$ cat src/rtl/dac_xfer_pkg.sv
`default_nettype none
// +-----------------------------------------------------------------------+
// | dac_xfer_pkg : shared constants and helpers for the DAC transfer hold |
// | Rev 1.0                                                               |
// +-----------------------------------------------------------------------+
package dac_xfer_pkg;

    localparam int SWIDTH_DEF    = 16;
    localparam int NSAMP_DEF     = 8;
    localparam int MAX_LOG2R_DEF = 3;

    localparam logic [1:0] MODE_X1 = 2'd0;
    localparam logic [1:0] MODE_X2 = 2'd1;
    localparam logic [1:0] MODE_X4 = 2'd2;
    localparam logic [1:0] MODE_X8 = 2'd3;

    function automatic logic [1:0] clamp_mode(input logic [1:0] mode, input int max_log2r);
        if (int'(mode) > max_log2r) begin
            return 2'(max_log2r);
        end
        return mode;
    endfunction

endpackage
`default_nettype wire

$ cat src/rtl/dac_hold_expand.sv
`default_nettype none
// +-----------------------------------------------------------------------+
// | dac_hold_expand : combinational zero-order-hold beat expansion        |
// | Rev 1.0                                                               |
// +-----------------------------------------------------------------------+
module dac_hold_expand #(
    parameter int SWIDTH = 16,
    parameter int NSAMP  = 8,
    parameter int PW     = 3
) (
    input  logic [SWIDTH*NSAMP-1:0] hold_data,
    input  logic [PW-1:0]           phase,
    input  logic [1:0]              ratio_log2,
    output logic [SWIDTH*NSAMP-1:0] beat
);

    for (genvar j = 0; j < NSAMP; j++) begin : g_slot
        logic [31:0]       w_src;
        logic [SWIDTH-1:0] w_sample;

        // Output slot j of this phase is position (phase*NSAMP + j) of the repeated stream
        always_comb begin
            w_src    = ((32'(phase) * 32'(NSAMP)) + 32'(j)) >> ratio_log2;
            w_sample = '0;
            for (int k = 0; k < NSAMP; k++) begin
                if (w_src == 32'(k)) begin
                    w_sample = hold_data[k*SWIDTH +: SWIDTH];
                end
            end
        end

        assign beat[j*SWIDTH +: SWIDTH] = w_sample;
    end

endmodule
`default_nettype wire

$ cat src/rtl/dac_xfer_hold.sv
`default_nettype none
// +-----------------------------------------------------------------------+
// | dac_xfer_hold : AXI4-Stream to DAC transfer with x1/x2/x4/x8 hold.    |
// | Optional underflow counter: define DAC_XFER_HOLD_UFCNT_EN.            |
// | Rev 1.0                                                               |
// +-----------------------------------------------------------------------+
module dac_xfer_hold
    import dac_xfer_pkg::*;
#(
    parameter int SWIDTH    = SWIDTH_DEF,
    parameter int NSAMP     = NSAMP_DEF,
    parameter int MAX_LOG2R = MAX_LOG2R_DEF
) (
    input  logic                     aclk,
    input  logic                     aresetn,
    input  logic [1:0]               mode,
    input  logic [SWIDTH*NSAMP-1:0]  s_axis_tdata,
    input  logic                     s_axis_tvalid,
    output logic                     s_axis_tready,
    output logic [SWIDTH*NSAMP-1:0]  m_axis_tdata,
    output logic                     m_axis_tvalid,
    input  logic                     m_axis_tready,
    output logic                     underflow
`ifdef DAC_XFER_HOLD_UFCNT_EN
    ,
    input  logic                     clear_count,
    output logic [31:0]              underflow_count
`endif
);

    localparam int BW = SWIDTH * NSAMP;
    localparam int PW = (MAX_LOG2R > 0) ? MAX_LOG2R : 1;

    logic [BW-1:0] hold_q, hold_d;
    logic          hold_valid_q, hold_valid_d;
    logic [1:0]    r_q, r_d;
    logic [PW-1:0] phase_q, phase_d;
    logic          started_q, started_d;
    logic [BW-1:0] tdata_q, tdata_d;
    logic          tvalid_q, tvalid_d;
    logic          underflow_q, underflow_d;

    logic          w_adv;
    logic          w_acc;
    logic          w_last;
    logic [PW-1:0] w_phase_max;
    logic [BW-1:0] w_expanded;

    assign w_phase_max   = PW'((32'd1 << r_q) - 32'd1);
    assign w_last        = (phase_q == w_phase_max);
    assign w_adv         = !tvalid_q || m_axis_tready;
    assign s_axis_tready = !hold_valid_q || (w_adv && w_last);
    assign w_acc         = s_axis_tvalid && s_axis_tready;

    dac_hold_expand #(
        .SWIDTH (SWIDTH),
        .NSAMP  (NSAMP),
        .PW     (PW)
    ) u_expand (
        .hold_data  (hold_q),
        .phase      (phase_q),
        .ratio_log2 (r_q),
        .beat       (w_expanded)
    );

    always_comb begin
        hold_d       = hold_q;
        hold_valid_d = hold_valid_q;
        r_d          = r_q;
        phase_d      = phase_q;
        started_d    = started_q;
        tdata_d      = tdata_q;
        tvalid_d     = tvalid_q;
        underflow_d  = 1'b0;

        if (w_adv) begin
            if (hold_valid_q) begin
                tdata_d  = w_expanded;
                tvalid_d = 1'b1;
                if (w_last) begin
                    hold_valid_d = 1'b0;
                    phase_d      = '0;
                end else begin
                    phase_d = phase_q + PW'(1);
                end
            end else if (started_q) begin
                tdata_d     = '0;
                tvalid_d    = 1'b1;
                underflow_d = 1'b1;
            end else begin
                tvalid_d = 1'b0;
            end
        end

        // A load may coincide with draining the last phase; the new beat wins the hold register
        if (w_acc) begin
            hold_d       = s_axis_tdata;
            hold_valid_d = 1'b1;
            phase_d      = '0;
            r_d          = clamp_mode(mode, MAX_LOG2R);
            started_d    = 1'b1;
        end
    end

`ifdef DAC_XFER_HOLD_UFCNT_EN
    logic [31:0] ufcnt_q, ufcnt_d;

    always_comb begin
        ufcnt_d = ufcnt_q;
        if (clear_count) begin
            ufcnt_d = '0;
        end else if (underflow_d && (ufcnt_q != 32'hFFFF_FFFF)) begin
            ufcnt_d = ufcnt_q + 32'd1;
        end
    end

    assign underflow_count = ufcnt_q;
`endif

    always_ff @(posedge aclk) begin
        if (!aresetn) begin
            hold_q       <= '0;
            hold_valid_q <= 1'b0;
            r_q          <= MODE_X1;
            phase_q      <= '0;
            started_q    <= 1'b0;
            tdata_q      <= '0;
            tvalid_q     <= 1'b0;
            underflow_q  <= 1'b0;
`ifdef DAC_XFER_HOLD_UFCNT_EN
            ufcnt_q      <= '0;
`endif
        end else begin
            hold_q       <= hold_d;
            hold_valid_q <= hold_valid_d;
            r_q          <= r_d;
            phase_q      <= phase_d;
            started_q    <= started_d;
            tdata_q      <= tdata_d;
            tvalid_q     <= tvalid_d;
            underflow_q  <= underflow_d;
`ifdef DAC_XFER_HOLD_UFCNT_EN
            ufcnt_q      <= ufcnt_d;
`endif
        end
    end

    assign m_axis_tdata  = tdata_q;
    assign m_axis_tvalid = tvalid_q;
    assign underflow     = underflow_q;

endmodule
`default_nettype wire

$ cat config.mk
export PLATFORM = ihp-sg13g2
export DESIGN_NAME = dac_xfer_hold
export DESIGN_NICKNAME = d
export VERILOG_FILES = /design/src/rtl/dac_xfer_pkg.sv /design/src/rtl/dac_hold_expand.sv /design/src/rtl/dac_xfer_hold.sv
export SDC_FILE = /design/constraint.sdc
export NUM_CORES = 1
export LEC_CHECK = 0
export BUFFER_PORTS_ARGS = -buffer_cell sg13g2_buf_2
export CAP_MARGIN = 20
export CORE_UTILIZATION = 50
export CTS_CLUSTER_DIAMETER = 200
export DETAILED_ROUTE_END_ITERATION = 6
export PLACE_DENSITY = 0.72
export SYNTH_ARGS = -nofsm -noshare
export SYNTH_HDL_FRONTEND = slang
export SYNTH_SLANG_ARGS = --single-unit
$ cat constraint.sdc
create_clock -name aclk -period 1.7 [get_ports aclk]
set_clock_uncertainty 0.1 [all_clocks]
set_input_delay 0.34 -clock aclk [delete_from_list [all_inputs] [get_ports aclk]]
set_output_delay 0.34 -clock aclk [all_outputs]
set_load 0.01 [all_outputs]
### Yosys cells after proc, flatten, opt, wreduce, memory -nomap -nowiden

Index checks and enable logic that the tools add are counted.

* add/subtract/negate cells: 9
* equality and inequality tests: 57
* shifts and indexed selects: 9
* multiplexer cells: 73
* bitwise logic cells: 2
* reductions and logical operators: 20

Operators by type and width (count)
* == test 32 x 3 -> 1 bit, second input constant: 32
* two-way mux 16 bit: 64
* == test 32 x 2 -> 1 bit, second input constant: 16
* == test 32 x 1 -> 1 bit, second input constant: 8
* zero test 32 bit: 8
* two-way mux 128 bit: 2
* right shift 32 x 2 -> 32 bit: 7
* right shift 6 x 2 -> 32 bit: 1
* adder 6 x 3 -> 7 bit, second input constant: 4
* adder 6 x 2 -> 7 bit, second input constant: 2
* adder 6 x 1 -> 7 bit, second input constant: 1
* two-way mux 1 bit: 6
* AND reduction 2 bit: 2
* nonzero test 2 bit: 2
* adder 3 x 1 -> 3 bit, second input constant: 1
* == test 3 bit: 1
* two-way mux 3 bit: 1
* OR reduction 3 bit: 1
* << shifter 1 x 2 -> 3 bit, first input constant: 1
* subtractor 3 x 1 -> 3 bit, second input constant: 1
* logical AND 1 bit: 2
* zero test 1 bit: 2
* logical OR 1 bit: 2
* inverter 1 bit: 2
* OR reduction 2 bit: 1

* flip-flop bits (word level): 265
* output and inout port bits: 131
* word-level logic and storage cells: 178

### Depth between registers and ports, before layout

Gate-level depths: netlist of the first run.

* word-level depth: 12
* mapped depth: 12

### Hierarchy

Synthesis of the first run repeated with hierarchy kept, for this count alone.

* cell total of the unflattened synthesis: 1779
* area total of the unflattened synthesis: 27886.4 µm²

By module, submodules not included
* dac_xfer_hold: instances 1, cells an instance 1043, area each 20066.0 µm², sequential area each 12982.0 µm²
* dac_hold_expand: instances 1, cells an instance 736, area each 7820.4 µm², sequential area each 0.0 µm²

### Worst setup path before layout of the first run

OpenSTA, ideal clock, no wires.

* path kind: register to register
* from: register phase_q[2]
* to: register hold_q[79]
* setup time: 127 ps
* data arrival time: 1172 ps
* data required time: 1473 ps
* setup slack: 301 ps
* cell stages (with the launch flop): 13
* path buffers: 7
* period minus slack after synthesis: 1399 ps
* cells stage by stage: dfrbpq_1 buf_8 or2_1 buf_2 or2_1 buf_8 nand4_1 buf_4 and2_1 buf_8 buf_8 buf_8 o21ai_1

* cells in the longest elaborated chain, start to end: 4

RTL lines
* start: declaration: line dac_xfer_hold.sv:37 `logic [PW-1:0] phase_q, phase_d;`
* start signal: assignment: line dac_xfer_hold.sv:137 `phase_q <= phase_d;`
* == test 3 bit: line dac_xfer_hold.sv:50 `assign w_last = (phase_q == w_phase_max);`
* logical AND 1 bit: line dac_xfer_hold.sv:52 `assign s_axis_tready = !hold_valid_q || (w_adv && w_last);`
* logical OR 1 bit: line dac_xfer_hold.sv:52
* logical AND 1 bit: line dac_xfer_hold.sv:53 `assign w_acc = s_axis_tvalid && s_axis_tready;`
* end signal: assignment: line dac_xfer_hold.sv:134 `hold_q <= hold_d;`
* end: declaration: line dac_xfer_hold.sv:34 `logic [BW-1:0] hold_q, hold_d;`

No other way between the ends.
A chain may end at the register's enable or synchronous reset.

### Final worst setup path of the first run

* from: register r_q[1]
* to: output port s_axis_tready

* cells in the longest elaborated chain, start to end: 5

RTL lines
* start: declaration: line dac_xfer_hold.sv:36 `logic [1:0] r_q, r_d;`
* start signal: assignment: line dac_xfer_hold.sv:136 `r_q <= r_d;`
* << shifter 1 x 2 -> 3 bit: line dac_xfer_hold.sv:49 `assign w_phase_max = PW'((32'd1 << r_q) - 32'd1);`
* subtractor 3 x 1 -> 3 bit: line dac_xfer_hold.sv:49
* == test 3 bit: line dac_xfer_hold.sv:50
* logical AND 1 bit: line dac_xfer_hold.sv:52
* logical OR 1 bit: line dac_xfer_hold.sv:52
* end: declaration: line dac_xfer_hold.sv:19 `output logic s_axis_tready,`

No other way between the ends.

==> reports/results.ini, run 1 <==
[yosys]
synth_comb_area_leader = simple AND/OR/NAND/NOR gates
synthMostInstantiatedCell = nand2_1
yosys.area_share.xor_xnor_pct = 0.370
synth_top_area_share_pct = 41.4
yosys.area_share.simple_pct = 26.9
synthDistinctLibCells = 36
synthMuxAreaShare_pct = 0.116
ys_seq_area_share_pct = 41.4
yosys_warnings = 1
ys_ff_latch = 265
yosys-top-cells-area = dfrbpq_1, a221oi_1, nand4_1
synth_ff_type = dfrbpq_1
synth_compound_area_share_pct = 19.3
netlist_area_sq_mm = 0.0313
synth_common_cells = nand2_1, dfrbpq_1, o21ai_1
synth_area_per_cell_sq_um = 14.8
synth_cells = 2112
yosysTopAreaCell = dfrbpq_1

[finish]
syn_to_final_growth_pct = 24.6
fin_util_pct = 63.6
layout-drive-gt1-share_pct = 19.1
insertedDiodeCount = 0
final_nets = 2941

[critical_path]
cp_data_required_time_ns = 1.26
slowest_stage = dfrbpq_2
cp-start-kind = flop
critical-path-max-stage-delay_ns = 0.24
crit_fanout = 8
critPathArrivalTime_ns = 1.31
cp-end-kind = output pin
worstSetupPathType = reg2out
path_cells = nand3_1, or2_1, and3_2, o21ai_1, buf_2, buf_8

[routing]
drt_drc_violations_left = 0
ant_nets = 0
wl_metal4_mm = 13.2
wl_metal3_mm = 44.1
dr.first_iter.drc_count = 2402
num_vias = 19800
routed.top_layer = Metal5
wire_per_inst_um = 36.2
drt-metal2-wl_mm = 43.2
avgViaCountPerCell = 7.05
dr.pass1.iters = 6
wl_mm = 102

[floorplanning]
ioPinCount = 265
num_tap_cells = 0
start_util_pct = 51.0
die-area_sq_mm = 0.0814
core-area_sq_mm = 0.0614
die_w_um = 285
die_h_um = 285
row_count = 65

[power]
peakVddDrop_uv = 7860
power_mw = 17.0
switchingPower_mw = 3.52
seqPwrFrac_pct = 54.1
p_int_mw = 13.5
leakage_nw = 1630
pwr-share-clk_pct = 34.3
combPwrFrac_pct = 11.5
p_per_area_mw_per_mm2 = 435
swShare_pct = 20.7

[sta]
slew_violations = 0
setup_tns_ns = -0.0482
holdWs_ns = 0.0946
drv_fanout = 0
postLayoutSetupSlackWorst_ns = -0.0482
min_period_ns = 1.75
rsz0062_at_grt = true
finalHoldViolations = 0
relSlewSlack_pct = 85.0
worstMarginPinSlew_ns = 0.375
setup_viol_count_final = 1
fmax_mhz = 572
post-route-period-util_pct = 103

[clock_tree]
clkSinkCount = 265
root_buffer = buf_8
numCtsBuffers = 43
cts_max_level = 3
cts_tree = built
insertion_delay_ns = 0.32
clk_path_buf_depth = 3
path_clk_slew_ns = 0.03

[flow_run]
maxCapViolations = 0

[outcome]
violations = setup timing
status = finished with violations

[global_routing]
grt_pass1_wl_mm = 144
grt_overflow = 0
grt_max_degree = 9
grt_pass1_vias = 18300
grt_antenna_before_repair = 0
grt_usage_pct = 15.8

[worst_hold_path]
hold_class = in2reg

[place]
hpwl_mm = 84.1
place_congestion = 0.701
dp_slack_ns = -0.142
io_buffers = 264

-- power groups by stage --
stage               registers [mW]  logic [mW]  clock network, mW
floorplan                     8.95        1.28                  0
global placement              9.25        1.79                  0
detailed placement            9.25        1.85                  0
CTS                           9.19        1.88               5.84
global route                  9.22        2.11               6.07
finish                        9.20        1.96               5.84
-- metal layers --
metal	vias up	global-route usage, %
Metal1	9046	-
Metal2	8987	36.3
Metal3	1642	25.1
Metal4	156	2.77
Metal5	-	0.302
-- cells by family (layout without fill, tap and decap cells) --
family / after synthesis / after routing
multiplexers: 2 / 2
flip-flops: 265 / 265
AO/OA/AOI/OAI: 538 / 538
buffers and inverters: 413 / 850
XOR/XNOR: 8 / 8
AND/OR/NAND/NOR: 885 / 885
other: 1 / 265
-- placed cells by master, fill, tap and decap left out, types with 4 or more instances in the layout --
master,synthesis,layout
a21oi_1,40,38
a221oi_1,172,172
xnor2_1,6,6
nand4_1,212,212
nand3_1,49,49
nor2_1,78,77
nor2b_1,24,22
nand2_1,280,280
tiehi,1,265
nor3_1,20,17
and2_1,73,73
nand2b_1,17,17
a22oi_1,91,91
nand3b_1,20,20
or2_1,9,8
o21ai_1,216,216
dfrbpq_1,265,261
a21o_1,18,18
dfrbpq_2,0,4
buf_2,89,357
and3_2,12,13
buf_16,0,41
buf_8,26,58
nor4_2,20,28
buf_4,33,21
and4_1,26,25
buf_1,212,319
inv_1,50,51
and3_1,31,30
-- through the flow --
stage	cells	area (sq um)
2_1_floorplan	2376	33300
3_3_place_gp	2738	36600
3_5_place_dp	2741	36600
4_1_cts	2807	38800
5_1_grt	2813	39100
6_report	2813	39100
-- critical path, delay by kind of cell, from the launching register on --
family	cells	cell delay, ns
simple gates	3	0.41
flops	1	0.24
buf+inv	2	0.22
compound gates	1	0.12
-- state kept, by name (all words and copies together), names as in the netlist --
name	flops
underflow	1
hold_q	128
r_q	2
m_axis_tdata	128
m_axis_tvalid	1
hold_valid_q	1
phase_q	3
started_q	1
-- worst paths after layout --
path	startpoint	endpoint	slack, ns	cells after the start
setup / recovery	r_q[1]	s_axis_tready	-0.05	6
hold / removal	s_axis_tdata[125]	hold_q[125]	0.09	3
setup reg to reg	r_q[1]	hold_valid_q	0	14
hold reg to reg	m_axis_tdata[28]	m_axis_tdata[28]	0.22	2
-- what timing repair did --
item / in CTS / in global routing
gates resized for setup: 8 / 37
hold buffers: 0 / 0
setup buffers: 15 / 9
endpoints found under the hold margin: 0 / 0
setup endpoints to repair: 13 / 99
pin swaps: 4 / 15
-- area by class of cell --
type | instances | area (sq um)
Clock buffer | 50 | 2070
Sequential cell | 265 | 13000
Timing Repair Buffer | 746 | 7010
Multi-Input combinational cell | 1433 | 14800
Fill cell | 3190 | 22400
Tie cell | 265 | 1920
Clock inverter | 1 | 5.44
Inverter | 53 | 298
No activity file was read; power rests on OpenSTA's default activity.
==> inputs of run 2 (changes only) <==
Settings changed: BUFFER_PORTS_ARGS -buffer_cell sg13g2_buf_2 to -buffer_cell sg13g2_buf_4.
==> run 2 against run 1 <==
  * The run now ends clean
  * Largest cell class unchanged
  * Global-route usage rose by 0.46 points
  * Critical path depth rose by 3
  * Via count rose by 0.67%
  * Design area rose by 4.3%
  * Worst setup slack improved by 0.058 ns
  * Sequential power barely moved
  * First-iteration DRC count rose by 2.5%
  * Critical path type is now reg2reg
  * Sequential cell count did not move
  * Clock-buffer cell count did not move
  * Largest power group unchanged
  * Routed wire length rose by 2.1%
==> reports/results.ini, run 2 (synthesis results as in run 1) <==
[place]
place_congestion = 0.661  ; -5.8%
dp_slack_ns = -0.0183  ; +0.124 ns
io_buffers = 264  ; unchanged
hpwl_mm = 86.8  ; +3.2%

[critical_path]
cp-end-kind = flop
crit_fanout = 8  ; unchanged
critical-path-max-stage-delay_ns = 0.21  ; -0.03 ns
path_common_cell = buf_2
worstSetupPathType = reg2reg
path_cells = buf_1, xnor2_1, buf_2, nand4_1, nand3_1, buf_4, nor4_2, buf_2, a221oi_1
cp-start-kind = flop
cp_data_required_time_ns = 1.76  ; +0.50 ns
critPathArrivalTime_ns = 1.75  ; +0.44 ns
slowest_stage = dfrbpq_2

[floorplanning]
num_tap_cells = 0  ; unchanged
die_h_um = 285  ; unchanged
start_util_pct = 51.0  ; unchanged
die_w_um = 285  ; unchanged
row_count = 65  ; unchanged
core-area_sq_mm = 0.0614  ; unchanged
die-area_sq_mm = 0.0814  ; unchanged
ioPinCount = 265  ; unchanged

[sta]
rsz0062_at_grt = true
setup_viol_count_final = 0  ; -1
worstMarginPinSlew_ns = 0.358  ; -0.0173 ns
fmax_mhz = 592  ; +3.5%
finalHoldViolations = 0  ; unchanged
postLayoutSetupSlackWorst_ns = 0.0103  ; +0.0584 ns
min_period_ns = 1.69  ; -0.0584 ns
slew_violations = 0  ; unchanged
post-route-period-util_pct = 99.4  ; -3.4 points
relSlewSlack_pct = 85.7  ; +0.69 points
drv_fanout = 0  ; unchanged

[global_routing]
grt_max_degree = 9  ; unchanged
grt_antenna_before_repair = 0  ; unchanged
grt_pass1_vias = 18600  ; +1.1%
grt_overflow = 0  ; unchanged
grt_pass1_wl_mm = 148  ; +3.1%
grt_usage_pct = 16.3  ; +0.46 points

[power]
peakVddDrop_uv = 10200  ; +30%
leakage_nw = 1590  ; -2.8%
p_per_area_mw_per_mm2 = 420  ; -3.6%

[clock_tree]
insertion_delay_ns = 0.31  ; about the same
cts_tree = built
clk_path_buf_depth = 3  ; unchanged
path_clk_slew_ns = 0.03  ; about the same
cts_max_level = 3  ; unchanged
root_buffer = buf_8
clkSinkCount = 265  ; unchanged
numCtsBuffers = 43  ; unchanged

[routing]
dr.first_iter.drc_count = 2461  ; +2.5%
drt_drc_violations_left = 0  ; unchanged
ant_nets = 0  ; unchanged
wl_mm = 104  ; +2.1%
avgViaCountPerCell = 7.00  ; -0.78%
wire_per_inst_um = 36.4  ; +0.60%
num_vias = 20000  ; +0.67%
dr.pass1.iters = 5  ; -1

[finish]
insertedDiodeCount = 0  ; unchanged
final_cell_mix = buf_1, buf_4, nand2_1
n_fill_cell = 2984  ; -6.5%
final_common_cell = buf_1
final_nets = 2982  ; +1.4%
syn_to_final_growth_pct = 30.0
layout-drive-gt1-share_pct = 19.6  ; +0.50 points
fin_util_pct = 66.3  ; +2.8 points

[flow_run]
maxCapViolations = 0  ; unchanged

[worst_hold_path]
hold_class = in2reg

[outcome]
status = complete, no violations

==> run 2: cell types whose count changed in the layout (fill, tap and decap cells not counted), sizes merged <==
| cell | before | now |
|---|---|---|
| buf | 796 | 837 |
==> run 2: worst max-delay path: cells and delay by family (launching register included) <==
kind / cells / cell delay (ns)
flip-flops: 1 / 0.21
buffers and inverters: 4 / 0.55
AO/OA/AOI/OAI: 1 / 0.16
XOR/XNOR: 1 / 0.14
AND/OR/NAND/NOR: 3 / 0.36
==> run 2: repair_timing <==
action / in CTS / in global routing
hold buffers: 0 / 0
setup endpoints to repair: 6 / 156
setup buffers: 20 / 7
pin swaps: 6 / 23
resized for setup: 10 / 44
==> run 2: through the flow <==
stage	instances	TNS, ns	power [mW]	area, sq um	hold WS, ns
global route	2854	-0.238	17.5	40800	0.0477
finish	2854	0	17.1	40800	0.0916
global placement	2778	-0.107	11.2	38300	0.218
floorplan	2376	0	10.2	33300	0.191
CTS	2849	-0.0109	17.0	40500	0.0575
detailed placement	2778	-0.0279	11.2	38300	0.217
==> run 2: path summary, 6_finish.rpt <==
check                          from                 to  slack (ns)  depth (start not counted)
setup / recovery             r_q[0]  m_axis_tdata[105]        0.01                          9
hold / removal    s_axis_tdata[101]        hold_q[101]        0.09                          3
setup reg to reg             r_q[0]  m_axis_tdata[105]        0.01                          9
hold reg to reg    m_axis_tdata[12]   m_axis_tdata[12]        0.22                          2
==> run 2: layout make-up <==
class | instances | area [sq um] | share of cell area, %
Clock buffer | 50 | 2070 | 5.08
Clock inverter | 1 | 5.44 | 0.0134
Inverter | 53 | 298 | 0.730
Multi-Input combinational cell | 1433 | 14700 | 36.1
Sequential cell | 265 | 13000 | 31.9
Tie cell | 265 | 1920 | 4.72
Timing Repair Buffer | 787 | 8740 | 21.4
==> run 2: layer usage <==
layer	up-vias	part of all wire [%]	wire length, um	global-route usage, %
Metal1	9137	-	-	-
Metal2	9000	41	42800	36.5
Metal3	1683	43	45000	25.9
Metal4	144	14	14600	3.71
Metal5	-	1.6	1640	0.234
==> run 2: power breakdown <==
part	internal, mW	switching [mW]
clock network	3.88	1.96
logic	0.860	1.21
registers	8.82	0.365
==> inputs of run 3 (changes only) <==
Settings changed: BUFFER_PORTS_ARGS -buffer_cell sg13g2_buf_4 to -buffer_cell sg13g2_buf_2, PLACE_DENSITY 0.72 to 0.73, SLEW_MARGIN set to 20, SYNTH_HIERARCHICAL set to 1.
==> run 3 against run 2 <==
  * Largest power group unchanged
  * Clock power about the same
  * The flow now finishes with violations (setup timing)
  * Highest routed layer unchanged
  * Synthesized cell count decreased by 16%
  * Hold slack improved by 0.0062 ns
  * Largest cell class unchanged
==> reports/results.ini, run 3 <==
[critical_path]
path_cells = buf_8, and2_1, a22oi_1, nor2b_2, buf_8, a22oi_1, nand4_1, buf_2, a22oi_1, nor2_1
slowest_stage = nand4_1
cp-end-kind = flop
cp-start-kind = flop
path_common_cell = a22oi_1
crit_fanout = 5  ; -3
critical-path-max-stage-delay_ns = 0.28  ; +0.07 ns
cp_data_required_time_ns = 1.79  ; +0.03 ns
crit_buf_inv = 3  ; -1
cp_top_family = simple AND/OR/NAND/NOR gates
worstSetupPathType = reg2reg
critPathArrivalTime_ns = 1.89  ; +0.14 ns

[sta]
min_period_ns = 1.80  ; +0.107 ns
fmax_mhz = 556  ; -6.0%
rsz0062_at_grt = true
worstMarginPinSlew_ns = 0.347  ; -0.0104 ns
relSlewSlack_pct = 86.1  ; +0.41 points
slew_violations = 0  ; unchanged
post-route-period-util_pct = 106  ; +6.3 points
drv_fanout = 0  ; unchanged
setup_viol_count_final = 22  ; +22
postLayoutSetupSlackWorst_ns = -0.0972  ; -0.107 ns
finalHoldViolations = 0  ; unchanged

[clock_tree]
clkSinkCount = 265  ; unchanged
postCtsHoldBufs = 0  ; unchanged
path_clk_slew_ns = 0.03  ; about the same
numCtsBuffers = 43  ; unchanged
cts_tree = built
cts_max_level = 3  ; unchanged
root_buffer = buf_8
insertion_delay_ns = 0.32  ; about the same
clk_path_buf_depth = 3  ; unchanged

[global_routing]
grt_pass1_vias = 16400  ; -11%
grt_pass1_wl_mm = 127  ; -15%
grt_overflow = 0  ; unchanged
grt_usage_pct = 15.3  ; -0.91 points
grt_antenna_before_repair = 0  ; unchanged
grt_max_degree = 9  ; unchanged

[floorplanning]
die_h_um = 271  ; -5.0%
core-area_sq_mm = 0.0552  ; -10%
die-area_sq_mm = 0.0736  ; -9.7%
ioPinCount = 265  ; unchanged
start_util_pct = 50.5  ; -0.51 points
die_w_um = 271  ; -5.0%
num_tap_cells = 0  ; unchanged
row_count = 62  ; -4.6%

[routing]
dr.pass1.iters = 5  ; unchanged
dr.first_iter.drc_count = 2170  ; -12%
wire_per_inst_um = 34.9  ; -4.1%
ant_nets = 0  ; unchanged
drt-metal2-wl_mm = 41.4  ; -3.3%
avgViaCountPerCell = 6.67  ; -4.6%
drt_drc_violations_left = 0  ; unchanged
wl_mm = 94.4  ; -9.3%
wl_metal3_mm = 39.1  ; -13%
wl_metal4_mm = 11.7  ; -20%
num_vias = 18000  ; -9.8%

[finish]
final_cell_mix = buf_2, a22oi_1, buf_1
syn_to_final_growth_pct = 41.3
layout-drive-gt1-share_pct = 28.9  ; +9.2 points
final_common_cell = buf_2
final_nets = 2828  ; -5.2%
insertedDiodeCount = 0  ; unchanged

[place]
hpwl_mm = 72.4  ; -17%
dp_slack_ns = -0.134  ; -0.116 ns
place_congestion = 0.651  ; -1.5%
io_buffers = 264  ; unchanged

[worst_hold_path]
hold_class = in2reg

[yosys]
synth_top_area_share_pct = 46.6  ; +5.1 points
synth_cells = 1779  ; -16%
ys_ff_latch = 265  ; unchanged
yosys-top-cells-area = dfrbpq_1, a22oi_1, nand2_1
synth_ff_type = dfrbpq_1
synthMostInstantiatedCell = a22oi_1
ys_seq_area_share_pct = 46.6  ; +5.1 points
netlist_area_sq_mm = 0.0279  ; -11%
synth_area_per_cell_sq_um = 15.7  ; +5.7%
yosysTopAreaCell = dfrbpq_1
synthDistinctLibCells = 35  ; -2.8%
yosys_warnings = 4  ; +3
synth_common_cells = a22oi_1, dfrbpq_1, nand2_1

[power]
power_mw = 17.0  ; -0.42%
leakage_nw = 1340  ; -15%
p_per_area_mw_per_mm2 = 432  ; +3.0%
peakVddDrop_uv = 23400  ; +130%

[outcome]
violations = setup timing
status = finished with violations

[flow_run]
maxCapViolations = 0  ; unchanged

[run 3: area by class of cell]
type	instances	area (sq um)
clock buffers	50	2070
clock inverters	1	5.44
fillers	2455	15800
inverters	16	87.1
multi-input cells	1329	13400
flip-flops and latches	265	13000
tie cells	265	1920
repair buffers	774	8910
[run 3: timing repair]
item                                    in CTS  in global routing
resized for setup                           20                381
pin swaps                                    8                182
setup buffers                                7                 71
endpoints found under the setup margin     151                253
[run 3: worst reg2reg max path, stage delays in order, from the launching register on]
cell and delay, ns:
dfrbpq_2 0.23, buf_8 0.10, and2_1 0.08, a22oi_1 0.17, nor2b_2 0.14, buf_8 0.12
a22oi_1 0.18, nand4_1 0.28, buf_2 0.14, a22oi_1 0.08, nor2_1 0.05
[run 3: path summary, 6_finish.rpt]
path,startpoint,endpoint,slack (ns),cells past startpoint
max,phase_q[2],m_axis_tdata[108],-0.1,10
min,s_axis_tdata[106],hold_q[106],0.1,3
max reg2reg,phase_q[2],m_axis_tdata[108],-0.1,10
min reg2reg,started_q,underflow,0.20,2
[run 3: through the flow]
stage | instances | area (sq um) | util, % | hold WS, ns | setup TNS (ns)
6_report | 2700 | 39400 | 71.4 | 0.0977 | -0.481
5_1_grt | 2700 | 39400 | 71.4 | 0.0760 | -8.41
4_1_cts | 2640 | 36500 | 66.1 | 0.0747 | 0
3_5_place_dp | 2583 | 34300 | 62.1 | 0.196 | -3.46
3_3_place_gp | 2579 | 34300 | 62.1 | 0.194 | -0.105
2_1_floorplan | 2043 | 29800 | - | 0.173 | 0
[run 3: cell families (layout without fill, tap and decap cells)]
logic type      count (synthesis)  in the layout  share of synthesized area (%)
mux                             8              8                          0.521
xor+xnor                        3              3                          0.156
flops                         265            265                           46.6
other cells                     1            265                         0.0260
buf+inv                       184            841                           8.12
compound gates                521            521                           19.5
simple gates                  797            797                           25.1
[run 3: metal layers]
layer / global-route usage (%) / share of wire, % / vias up
Metal4: 2.15 / 12 / 190
Metal2: 35.5 / 44 / 8110
Metal1: - / - / 8232
Metal3: 24.2 / 41 / 1477
Metal5: 0.702 / 2.3 / -
[run 3: power breakdown]
part / internal (mW) / total, mW / switching [mW]
combinational: 1.01 / 2.10 / 1.09
sequential: 8.78 / 9.08 / 0.294
clock: 3.88 / 5.86 / 1.98
